<file path="src/rtl/imem_loader_pkg.sv">
// Shared types and sizing constants for the instruction-memory loader.
package imem_loader_pkg;

  localparam int MEM_BYTES = 32;
  localparam int MAX_WORDS = MEM_BYTES / 4;

  typedef enum logic [2:0] {
    ST_IDLE = 3'd0,
    ST_LEN  = 3'd1,
    ST_DATA = 3'd2,
    ST_CSUM = 3'd3,
    ST_DONE = 3'd4,
    ST_ERR  = 3'd5
  } state_e;

  // Running XOR checksum over the data bytes of a program image.
  function automatic logic [7:0] csum_step(input logic [7:0] acc, input logic [7:0] b);
    return acc ^ b;
  endfunction

endpackage

</file>
<file path="src/rtl/imem_loader_if.sv">
// Host byte stream, instruction-memory write port and core status of the loader.
interface imem_loader_if #(
  parameter int ADDR_W = 5
);
  logic              start;
  logic              byte_valid;
  logic [7:0]        byte_data;
  logic              byte_ready;
  logic              mem_we;
  logic [ADDR_W-1:0] mem_addr;
  logic [7:0]        mem_wd;
  logic              cpu_hold;
  logic              done;
  logic              error;

  modport master (
    output start, byte_valid, byte_data,
    input  byte_ready, mem_we, mem_addr, mem_wd, cpu_hold, done, error
  );

  modport slave (
    input  start, byte_valid, byte_data,
    output byte_ready, mem_we, mem_addr, mem_wd, cpu_hold, done, error
  );
endinterface

</file>
<file path="src/rtl/imem_loader.sv">
// Loads a length-prefixed, XOR-checksummed byte stream into instruction memory
// while holding the core stalled until a good image is in place.
module imem_loader
  import imem_loader_pkg::*;
#(
  parameter int MEM_BYTES = imem_loader_pkg::MEM_BYTES,
  parameter int ADDR_W    = 5
) (
  input  logic         clk,
  input  logic         rst_n,
  imem_loader_if.slave bus
);

  localparam int         CNT_W       = ADDR_W + 1;
  localparam logic [7:0] MAX_WORDS_B = 8'(MEM_BYTES / 4);

  state_e            state_q, state_d;
  logic [CNT_W-1:0]  cnt_q, cnt_d;
  logic [CNT_W-1:0]  total_q, total_d;
  logic [7:0]        acc_q, acc_d;
  logic              we_q, we_d;
  logic [ADDR_W-1:0] addr_q, addr_d;
  logic [7:0]        wd_q, wd_d;
  logic              hold_q, hold_d;
  logic              done_q, done_d;
  logic              err_q, err_d;
  logic              ready_s;
  logic              accept_s;

  // A start pulse wins over any byte offered in the same cycle.
  assign ready_s  = (state_q inside {ST_LEN, ST_DATA, ST_CSUM}) && !bus.start;
  assign accept_s = ready_s && bus.byte_valid;

  // Next-state, counter, checksum and write-port logic.
  always_comb begin
    state_d = state_q;
    cnt_d   = cnt_q;
    total_d = total_q;
    acc_d   = acc_q;
    we_d    = 1'b0;
    addr_d  = addr_q;
    wd_d    = wd_q;

    if (bus.start) begin
      state_d = ST_LEN;
      cnt_d   = '0;
      total_d = '0;
      acc_d   = 8'h00;
    end else if (accept_s) begin
      case (state_q)
        ST_LEN: begin
          if ((bus.byte_data == 8'h00) || (bus.byte_data > MAX_WORDS_B)) begin
            state_d = ST_ERR;
          end else begin
            total_d = CNT_W'({bus.byte_data, 2'b00});
            state_d = ST_DATA;
          end
        end
        ST_DATA: begin
          acc_d  = csum_step(acc_q, bus.byte_data);
          cnt_d  = cnt_q + CNT_W'(1);
          we_d   = 1'b1;
          addr_d = cnt_q[ADDR_W-1:0];
          wd_d   = bus.byte_data;
          if (cnt_d == total_q) begin
            state_d = ST_CSUM;
          end else begin
            state_d = ST_DATA;
          end
        end
        ST_CSUM: begin
          if (bus.byte_data == acc_q) begin
            state_d = ST_DONE;
          end else begin
            state_d = ST_ERR;
          end
        end
        default: begin
          state_d = state_q;
        end
      endcase
    end else begin
      state_d = state_q;
    end

    done_d = (state_d == ST_DONE);
    err_d  = (state_d == ST_ERR);
    hold_d = !done_d;
  end

  // State and output registers; reset also drops any write still pending.
  always_ff @(posedge clk or negedge rst_n) begin
    if (!rst_n) begin
      state_q <= ST_IDLE;
      cnt_q   <= '0;
      total_q <= '0;
      acc_q   <= 8'h00;
      we_q    <= 1'b0;
      addr_q  <= '0;
      wd_q    <= 8'h00;
      hold_q  <= 1'b1;
      done_q  <= 1'b0;
      err_q   <= 1'b0;
    end else begin
      state_q <= state_d;
      cnt_q   <= cnt_d;
      total_q <= total_d;
      acc_q   <= acc_d;
      we_q    <= we_d;
      addr_q  <= addr_d;
      wd_q    <= wd_d;
      hold_q  <= hold_d;
      done_q  <= done_d;
      err_q   <= err_d;
    end
  end

  assign bus.byte_ready = ready_s;
  assign bus.mem_we     = we_q;
  assign bus.mem_addr   = addr_q;
  assign bus.mem_wd     = wd_q;
  assign bus.cpu_hold   = hold_q;
  assign bus.done       = done_q;
  assign bus.error      = err_q;

endmodule

</file>
<file path="src/flat_wrapper.sv">
// flat-port wrapper written by rule: the top's interface ports become plain ports
module imem_loader_flat import imem_loader_pkg::*;
#(
  parameter int MEM_BYTES = imem_loader_pkg::MEM_BYTES,
  parameter int ADDR_W    = 5
)
  (clk, rst_n, bus_start, bus_byte_valid, bus_byte_data, bus_byte_ready, bus_mem_we, bus_mem_addr, bus_mem_wd, bus_cpu_hold, bus_done, bus_error);
  imem_loader_if #(.ADDR_W(ADDR_W)) bus_i ();
  input  logic clk;
  input  logic rst_n;
  input wire logic [$bits(bus_i.start)-1:0] bus_start;
  input wire logic [$bits(bus_i.byte_valid)-1:0] bus_byte_valid;
  input wire logic [$bits(bus_i.byte_data)-1:0] bus_byte_data;
  output wire logic [$bits(bus_i.byte_ready)-1:0] bus_byte_ready;
  output wire logic [$bits(bus_i.mem_we)-1:0] bus_mem_we;
  output wire logic [$bits(bus_i.mem_addr)-1:0] bus_mem_addr;
  output wire logic [$bits(bus_i.mem_wd)-1:0] bus_mem_wd;
  output wire logic [$bits(bus_i.cpu_hold)-1:0] bus_cpu_hold;
  output wire logic [$bits(bus_i.done)-1:0] bus_done;
  output wire logic [$bits(bus_i.error)-1:0] bus_error;
  assign bus_i.start = bus_start;
  assign bus_i.byte_valid = bus_byte_valid;
  assign bus_i.byte_data = bus_byte_data;
  assign bus_byte_ready = bus_i.byte_ready;
  assign bus_mem_we = bus_i.mem_we;
  assign bus_mem_addr = bus_i.mem_addr;
  assign bus_mem_wd = bus_i.mem_wd;
  assign bus_cpu_hold = bus_i.cpu_hold;
  assign bus_done = bus_i.done;
  assign bus_error = bus_i.error;
  imem_loader #(.MEM_BYTES(MEM_BYTES), .ADDR_W(ADDR_W)) u_core (.clk(clk), .rst_n(rst_n), .bus(bus_i));
endmodule
</file>
<file path="config.mk">
export PLATFORM = ihp-sg13g2
export DESIGN_NAME = imem_loader_flat
export DESIGN_NICKNAME = d
export VERILOG_FILES = /design/src/rtl/imem_loader_pkg.sv /design/src/rtl/imem_loader_if.sv /design/src/rtl/imem_loader.sv /design/src/flat_wrapper.sv
export SDC_FILE = /design/constraint.sdc
export NUM_CORES = 1
export LEC_CHECK = 0
export BUFFER_PORTS_ARGS = -buffer_cell sg13g2_buf_2
export CAP_MARGIN = 10
export CORE_ASPECT_RATIO = 0.7
export CORE_UTILIZATION = 25
export DETAILED_ROUTE_END_ITERATION = 8
export PLACE_DENSITY = 0.54
export SETUP_SLACK_MARGIN = 0.15
export SYNTH_ARGS = -nofsm -noshare
export SYNTH_HDL_FRONTEND = slang
export SYNTH_SLANG_ARGS = --single-unit
export TNS_END_PERCENT = 1
</file>
<file path="constraint.sdc">
create_clock -name clk -period 1.2 [get_ports clk]
set_clock_uncertainty 0.2 [all_clocks]
set_input_delay 0 -clock clk [delete_from_list [all_inputs] [get_ports clk]]
set_output_delay 0 -clock clk [all_outputs]
set_load 0.02 [all_outputs]
</file>
# Word level (Yosys, flattened, before mapping)
# Cells that the tools add are included.
[word_totals] wordCells=54 out_inout_bits=18 in_bits=12 ff_bits=40
[op_classes] n_eq_ne=8 n_bitwise=2 add_sub_neg=1 n_mux=19 n_reduce_logical=13 order_cmp=1
[op_table] operator="two-way mux 6 bit" n=7
[op_table] operator="two-way mux 8 bit" n=3
[op_table] operator="two-way mux 3 bit" n=3
[op_table] operator="one-hot mux 3 bit (3 select lines)" n=1
[op_table] operator="equality test 8 bit" n=1
[op_table] operator="> comparator 8 x 4 -> 1 bit, second input constant" n=1
[op_table] operator="logical NOT 8 bit" n=1
[op_table] operator="bitwise XOR 8 bit" n=1
[op_table] operator="adder 6 x 1 -> 6 bit, second input constant" n=1
[op_table] operator="equality test 3 x 2 -> 1 bit, second input constant" n=2
[op_table] operator="equality test 3 bit, second input constant" n=2
[op_table] operator="equality test 6 bit" n=1
[op_table] operator="AND reduction 3 bit" n=2
[op_table] operator="nonzero test 2 bit" n=3
[op_table] operator="two-way mux 1 bit" n=5
[op_table] operator="equality test 3 x 1 -> 1 bit, second input constant" n=1
[op_table] operator="nonzero test 3 bit" n=1
[op_table] operator="logical AND 1 bit" n=2
[op_table] operator="logical NOT 1 bit" n=2
[op_table] operator="!= test 2 bit, second input constant" n=1
[op_table] operator="AND reduction 2 bit" n=1
[op_table] operator="logical OR 1 bit" n=1
[op_table] operator="inverter 1 bit" n=1

# Longest topological paths before layout
# Gate-level depths: netlist of run 1.
[logic_depth] ltp_word=8 ltp_mapped=6 mapped_depth_nobuf=5

# Worst setup path before layout of run 1
# OpenSTA, ideal clock, no wires.
[synth_path] kind="register to register" startpoint="register u_core.cnt_q[3]" endpoint="register u_core.hold_q (netlist: u_core.bus.cpu_hold)" setup_ns=0.118 synth_period_minus_slack_ns=1.246 path_stages_with_launch=6 setup_slack_ns=-0.046 path_buffers=0 arrival_ns=0.928 required_ns=0.882 cell_sequence="dfrbpq_1 -> and4_2 -> and3_1 -> nor4_2 -> a221oi_1 -> and2_1"
[synth_between] elab_chain_len=8
[synth_rtl] element="start, declared" line_no="imem_loader.sv:18" text="logic [CNT_W-1:0] cnt_q, cnt_d;"
[synth_rtl] element="start signal, assigned" line_no="imem_loader.sv:106" text="cnt_q <= cnt_d;"
[synth_rtl] element="adder 6 x 1 -> 6 bit" line_no="imem_loader.sv:61" text="cnt_d = cnt_q + CNT_W'(1);"
[synth_rtl] element="equality test 6 bit" line_no="imem_loader.sv:65" text="if (cnt_d == total_q) begin"
[synth_rtl] element="two-way mux 1 bit" line_no="imem_loader.sv:65"
[synth_rtl] element="one-hot mux 3 bit (3 select lines)" line_no="imem_loader.sv:50" text="case (state_q)"
[synth_rtl] element="two-way mux 3 bit" line_no="imem_loader.sv:49" text="end else if (accept_s) begin"
[synth_rtl] element="two-way mux 3 bit" line_no="imem_loader.sv:44" text="if (bus.start) begin"
[synth_rtl] element="equality test 3 bit" line_no="imem_loader.sv:86" text="done_d = (state_d == ST_DONE);"
[synth_rtl] element="logical NOT 1 bit" line_no="imem_loader.sv:88" text="hold_d = !done_d;"
[synth_rtl] element="end signal, assigned" line_no="imem_loader.sv:112" text="hold_q <= hold_d;"
[synth_rtl] element="end, declared" line_no="imem_loader.sv:24" text="logic hold_q, hold_d;"
# Every way passes these cells.
# A chain may end at the register's enable or synchronous reset.

# Worst setup path after layout of run 1
[layout_path] startpoint="register u_core.state_q[1]" endpoint="register u_core.hold_q (netlist: u_core.bus.cpu_hold)"
[layout_between] elab_chain_len=8 word_cells_on_any_way=11 cone_classes="eq/ne: 4; mux: 3; reduce/logical: 4"
[layout_rtl] element="start, declared" line_no="imem_loader.sv:17" text="state_e state_q, state_d;"
[layout_rtl] element="start signal, assigned" line_no="imem_loader.sv:105" text="state_q <= state_d;"
[layout_rtl] element="equality test 3 x 1 -> 1 bit or equality test 3 x 2 -> 1 bit (tied branches)" line_no="imem_loader.sv:31, imem_loader.sv:50"
[layout_rtl] element="nonzero test 3 bit" line_no="imem_loader.sv:31" text="assign ready_s = (state_q inside {ST_LEN, ST_DATA, ST_CSUM}) && !bus.start;"
[layout_rtl] element="logical AND 1 bit" line_no="imem_loader.sv:31"
[layout_rtl] element="logical AND 1 bit" line_no="imem_loader.sv:32" text="assign accept_s = ready_s && bus.byte_valid;"
[layout_rtl] element="two-way mux 3 bit (*)" line_no="imem_loader.sv:49"
[layout_rtl] element="two-way mux 3 bit (*)" line_no="imem_loader.sv:44"
[layout_rtl] element="equality test 3 bit (*)" line_no="imem_loader.sv:86"
[layout_rtl] element="logical NOT 1 bit (*)" line_no="imem_loader.sv:88"
# Every way passes the cells marked *; elsewhere a longest branch is shown, timed or not.

==> run_results.csv, run 1 <==
group,metric,value,unit
run,cap_violations,0,
pwr,power.leakage,518,nW
cells_and_area,fin_area,4390,um^2
floorplan,num_rows,24,
critical_path,startpoint_type,"register",
sta,final-max-slew-violation-count,0,
sta,fmax,767,MHz
global_routing,grt_pass1_vias,1570,
synth,synth_ff_type,"dfrbpq_1",
pwr,power.clock.fraction,0.254,
critical_path,path_max_fanout,4,
clock_tree,clk_latency,0.23,ns
run_status,violations,"negative hold slack, negative setup slack",
synth,synthMuxAreaShare,0.0947,
synth,synth_top_cell_area_share,0.568,
detailed_routing,drc,0,
pwr,seq_power_share,0.688,
pwr,switching_share,0.156,
global_routing,grt_pass1_wl,10100,um
clock_tree,holdBufCountCts,10,
synth,synth_compound_area_frac,0.0288,
placed_design,placed_cell_area,3900,um^2
clock_tree,clkSinkCount,38,
floorplan,ios,30,
clock_tree,cts_tree,"done",
run_status,status,"finished with violations",
placed_design,globalplace.congestion,0.484,
clock_tree,numCtsBuffers,9,
global_routing,antenna_found_initial,0,
synth,synth_area,3280,um^2
global_routing,grt_max_degree,9,
synth,synthXorXnorAreaFrac,0.124,
cells_and_area,nets,275,
critical_path,crit_path_top_delay_cell,"or4_1",
detailed_routing,vias,1365,
floorplan,taps,0,
worst_hold_path,min_path_type,"in2reg",
sta,hold_ws,-0.0503,ns
critical_path,critical_path.endpoint_type,"register",
sta,post-route-period-util,1.09,
synth,synth.net_count,173,
detailed_routing,drtAntennaViolNets,0,
floorplan,start_util,0.265,
detailed_routing,viasPerCell,5.09,
sta,setup_viol,9,
pwr,combPwrFrac,0.058,
cells_and_area,stdcell_count,268,
detailed_routing,route.detailed.wl_per_inst,23.7,um
pwr,internal_power,0.00212,W
synth,synthCells,161,
clock_tree,cts-root-buf,"buf_4",
pwr,powerDensity,571,nW/um^2
clock_tree,cts.path.max_buffers,2,
sta,max_slew_margin,0.897,
cells_and_area,final_util,0.355,
cells_and_area,drive_gt1_frac,0.261,
detailed_routing,dr.first_iter.drc_count,51,
cells_and_area,n_antenna_cell,0,
critical_path,cp_num_buf_inv,1,
critical_path,max_stage_delay,0.24,ns
floorplan,die_h,131,um
critical_path,required,1.12,ns
critical_path,critPathKind,"reg2reg",
global_routing,grt_usage,0.0413,
synth,seq_area_frac_synth,0.568,
detailed_routing,drtPass1Iterations,4,
placed_design,dp.cells,236,
clock_tree,htree_levels,3,
synth,ys_types,27,
synth,synth_area_leaders,"dfrbpq_1, mux2_1, xor2_1",
placed_design,port_buffers,29,
sta,fin_crit,1.30,ns
cells_and_area,area_delta_synth_final,34.1,%
detailed_routing,drt-total-wl,6340,um
sta,hold_viol_final,3,
global_routing,grt_overflow,0,
floorplan,die_area,22500,um^2
placed_design,hpwl,4560,um
floorplan,fp.coreArea,12400,um^2
cells_and_area,fillerInstances,807,
synth,avgSynthCellArea,20.4,um^2
sta,fin_ws,-0.103,ns
sta,fanout_violations,0,
critical_path,arrival,1.22,ns
synth,synth_top_cell_by_area,"dfrbpq_1",
synth,synth_comb_area_leader,"simple AND/OR/NAND/NOR gates",
sta,rsz0062_at_grt,"true",
synth,yosysMostFrequentCell,"dfrbpq_1",
synth,synth_common_cells,"dfrbpq_1, xor2_1, nor2_1, mux2_1, nand2_1",
critical_path,critical_path.top_delay_family,"simple AND/OR/NAND/NOR gates",
synth,synth_simple_gate_area_frac,0.162,
pwr,netSwitchingPower,0.000392,W
floorplan,chipWidth,172,um
sta,tightestPinTransition,0.259,ns
synth,ys.warnings.count,1,
clock_tree,clk_pin_slew,0.04,ns
critical_path,cp_cell_sequence,"nand2b_1 -> or4_1 -> nor4_2 -> a221oi_1 -> buf_2 -> and2_1",
synth,synth-seq-cells,38,
pwr,peakVddDrop,0.00416,V
placed cells by master, fill, tap and decap left out, types with 3 or more instances in the layout:
master         instances
buf_1                 50
buf_2                 37
dfrbpq_1              33
xor2_1                19
mux2_1                16
nor2_1                15
nand2_1               12
buf_4                 10
xnor2_1                9
dlygate4sd3_1          9
inv_1                  7
nor2b_1                7
dfrbpq_2               5
buf_8                  4
nand2b_1               3
nor4_2                 3
a21oi_1                3
per-stage QoR:
step / power [W] / setup WS [ns] / setup TNS, ns
final: 0.00251 / -0.103 / -0.597
after global routing: 0.00260 / -0.195 / -1.41
after CTS: 0.00253 / -0.0946 / -0.821
after detailed placement: 0.00187 / -0.137 / -0.768
after global placement: 0.00187 / -0.107 / -0.641
after floorplan: 0.00180 / -0.0271 / -0.0515
repair_timing:
action / 4_1_cts / 5_1_grt
endpoints found under the hold margin: 39 / 3
setup buffers: 4 / 2
endpoints found under the setup margin: 38 / 39
resized for setup: 14 / 6
pin swaps: 7 / 8
registers in the layout (all words and copies together), names as in the netlist:
register / cells
u_core.bus.cpu_hold: 1
u_core.bus.mem_addr: 5
u_core.acc_q: 8
u_core.cnt_q: 6
u_core.bus.mem_wd: 8
u_core.state_q: 3
u_core.bus.mem_we: 1
u_core.bus.done: 1
u_core.bus.error: 1
u_core.total_q: 4
cell type report:
| type | instances | area [um^2] | area share |
|---|---|---|---|
| flip-flops and latches | 38 | 1870 | 0.426 |
| clock inverters | 2 | 10.9 | 0.00248 |
| inverters | 5 | 27.2 | 0.00619 |
| multi-input cells | 112 | 1390 | 0.315 |
| repair buffers | 97 | 933 | 0.212 |
| clock buffers | 14 | 167 | 0.0380 |
worst reg2reg max path, stage by stage (launching register included):
cell and delay, ns:
dfrbpq_2 0.21, nand2b_1 0.07, or4_1 0.24, nor4_2 0.17, a221oi_1 0.12, buf_2 0.12, and2_1 0.07
path summary, 6_finish.rpt:
path / start / endpoint / slack [ns] / cells past startpoint
setup reg to reg: u_core.state_q[1] / u_core.bus.cpu_hold / -0.10 / 6
hold reg to reg: u_core.bus.mem_addr[1] / u_core.bus.mem_addr[1] / 0.12 / 1
setup / recovery: u_core.state_q[1] / u_core.bus.cpu_hold / -0.10 / 6
hold / removal: bus_byte_valid / u_core.bus.mem_we / -0.05 / 5
min in group asynchronous: rst_n / u_core.acc_q[4] / 0.20 / 2
max in group asynchronous: rst_n / u_core.acc_q[3] / 0.27 / 3
kinds of logic (layout without fill, tap and decap cells):
kind of cell / count (synthesis) / in the layout
AND/OR/NAND/NOR: 58 / 58
flip-flops: 38 / 38
XOR/XNOR: 28 / 28
multiplexers: 17 / 17
buffers and inverters: 11 / 118
AO/OA/AOI/OAI: 9 / 9
power groups by stage:
stage          registers (W)  clock network, W   logic, W
2_1_floorplan        0.00176                 0  0.0000390
3_3_place_gp         0.00175                 0   0.000123
3_5_place_dp         0.00175                 0   0.000123
4_1_cts              0.00173          0.000656   0.000147
5_1_grt              0.00173          0.000709   0.000161
6_report             0.00173          0.000637   0.000146
per-layer routing:
metal / routed length (um) / global-route usage / up-vias
Metal5: 0 / 0 / -
Metal4: 38 / 0 / 0
Metal3: 3320 / 0.0799 / 8
Metal2: 2980 / 0.0850 / 583
Metal1: - / - / 774
Power figures use the tool's default switching activity.
==> run 2, diff against run 1 <==
- CORE_MARGIN: default -> 20
==> run_results.csv, run 2 (synthesized netlist as in run 1, its figures left out) <==
group,metric,value,unit
critical_path,arrival,1.22,ns
floorplan,start_util,0.265,
global_routing,grt_max_degree,9,
sta,fmax,765,MHz
floorplan,die_area,24000,um^2
placed_design,port_buffers,29,
clock_tree,clk_pin_slew,0.04,ns
floorplan,num_rows,24,
sta,post-route-period-util,1.09,
pwr,peakVddDrop,0.00342,V
worst_hold_path,min_path_type,"in2reg",
critical_path,critPathKind,"reg2reg",
run_status,status,"finished with violations",
cells_and_area,final_util,0.347,
cells_and_area,n_antenna_cell,0,
floorplan,taps,0,
detailed_routing,dr.first_iter.drc_count,33,
clock_tree,clkSinkCount,38,
cells_and_area,drive_gt1_frac,0.250,
floorplan,fp.coreArea,12400,um^2
pwr,powerDensity,585,nW/um^2
cells_and_area,fillerInstances,817,
critical_path,path_max_fanout,4,
global_routing,grt_pass1_wl,9640,um
floorplan,ios,30,
cells_and_area,fin_area,4290,um^2
clock_tree,htree_levels,3,
pwr,total_power,0.00251,W
sta,fin_crit,1.31,ns
cells_and_area,area_delta_synth_final,30.9,%
sta,fin_ws,-0.108,ns
placed_design,globalplace.congestion,0.491,
sta,setup_viol,4,
detailed_routing,drc,0,
run,cap_violations,0,
detailed_routing,route.detailed.wl_per_inst,24.0,um
detailed_routing,drt-total-wl,6230,um
clock_tree,cts_tree,"done",
global_routing,grt_overflow,0,
placed_design,hpwl,4630,um
pwr,power.leakage,522,nW
cells_and_area,nets,267,
global_routing,grt_usage,0.0380,
cells_and_area,most-common-layout-cells,"buf_1, buf_2, dfrbpq_1",
global_routing,antenna_found_initial,0,
clock_tree,holdBufCountCts,10,
sta,hold_ws,-0.0483,ns
clock_tree,numCtsBuffers,9,
detailed_routing,viasPerCell,5.20,
clock_tree,cts.path.max_buffers,2,
run_status,violations,"negative hold slack, negative setup slack",
critical_path,critical_path.endpoint_type,"register",
sta,hold_viol_final,4,
floorplan,die_h,136,um
detailed_routing,drtAntennaViolNets,0,
sta,tightestPinTransition,0.258,ns
placed_design,placed_cell_area,3880,um^2
sta,final-max-slew-violation-count,0,
sta,rsz0062_at_grt,"true",
detailed_routing,vias,1353,
clock_tree,clk_latency,0.23,ns
global_routing,grt_pass1_vias,1519,
sta,fanout_violations,0,
clock_tree,cts-root-buf,"buf_4",
sta,max_slew_margin,0.897,
detailed_routing,drtPass1Iterations,4,
critical_path,required,1.12,ns
cells_and_area,layout_commonest_cell,"buf_1",
floorplan,chipWidth,177,um
critical_path,startpoint_type,"register",
run 2: cell types whose count changed in the layout (fill, tap and decap cells not counted), sizes merged:
cell and change:
buf -8
run 2: power breakdown:
group	internal, W	switching, W	total [W]
Combinational	0.0000691	0.0000766	0.000146
Clock	0.000327	0.000312	0.000639
Sequential	0.00172	0.00000442	0.00173
Total	0.00212	0.000393	0.00251
run 2: final cells by class:
class	count	area, um^2	area share
clock buffer	14	167	0.0389
clock inverter	2	10.9	0.00254
inverter	5	27.2	0.00635
multi-input combinational	112	1360	0.318
sequential	38	1870	0.436
timing repair buffer	89	849	0.198
run 2: worst paths after layout:
| check | start | endpoint | slack [ns] | depth (start not counted) |
|---|---|---|---|---|
| max in group asynchronous | rst_n | u_core.bus.mem_wd[1] | 0.28 | 4 |
| min | bus_byte_valid | u_core.bus.mem_we | -0.05 | 5 |
| min reg2reg | u_core.bus.mem_addr[2] | u_core.bus.mem_addr[2] | 0.12 | 1 |
| min in group asynchronous | rst_n | u_core.acc_q[0] | 0.17 | 2 |
| max | u_core.cnt_q[1] | u_core.bus.cpu_hold | -0.11 | 6 |
| max reg2reg | u_core.cnt_q[1] | u_core.bus.cpu_hold | -0.11 | 6 |
run 2: layer usage:
layer / global-route usage / wire, um / vias up
Metal3: 0.0723 / 3180 / 8
Metal2: 0.0803 / 3030 / 586
Metal4: 0 / 22 / 0
Metal1: - / - / 759
Metal5: 0 / 0 / -
run 2: worst max-delay path, stage by stage (launching register included):
cell	delay [ns]
dfrbpq_2	0.20
and4_2	0.21
a21oi_1	0.09
nor4_2	0.19
a221oi_1	0.12
buf_2	0.11
and2_1	0.07
run 2: per-stage QoR:
step                      TNS (ns)  worst slack, ns  cells  hold WS (ns)
after floorplan            -0.0515          -0.0271    161        -0.103
after global placement      -0.320          -0.0818    233       0.00560
after detailed placement    -0.479           -0.104    233       0.00516
after CTS                   -0.341           -0.111    259       -0.0476
after global routing        -0.908           -0.145    260       -0.0562
final                       -0.390           -0.108    260       -0.0483
run 2: timing repair:
| action | CTS | global route |
|---|---|---|
| pin swaps | 3 | 3 |
| endpoints found under the setup margin | 38 | 39 |
| hold endpoints to repair | 38 | 5 |
| resized for setup | 8 | 6 |
| setup buffers | 0 | 1 |
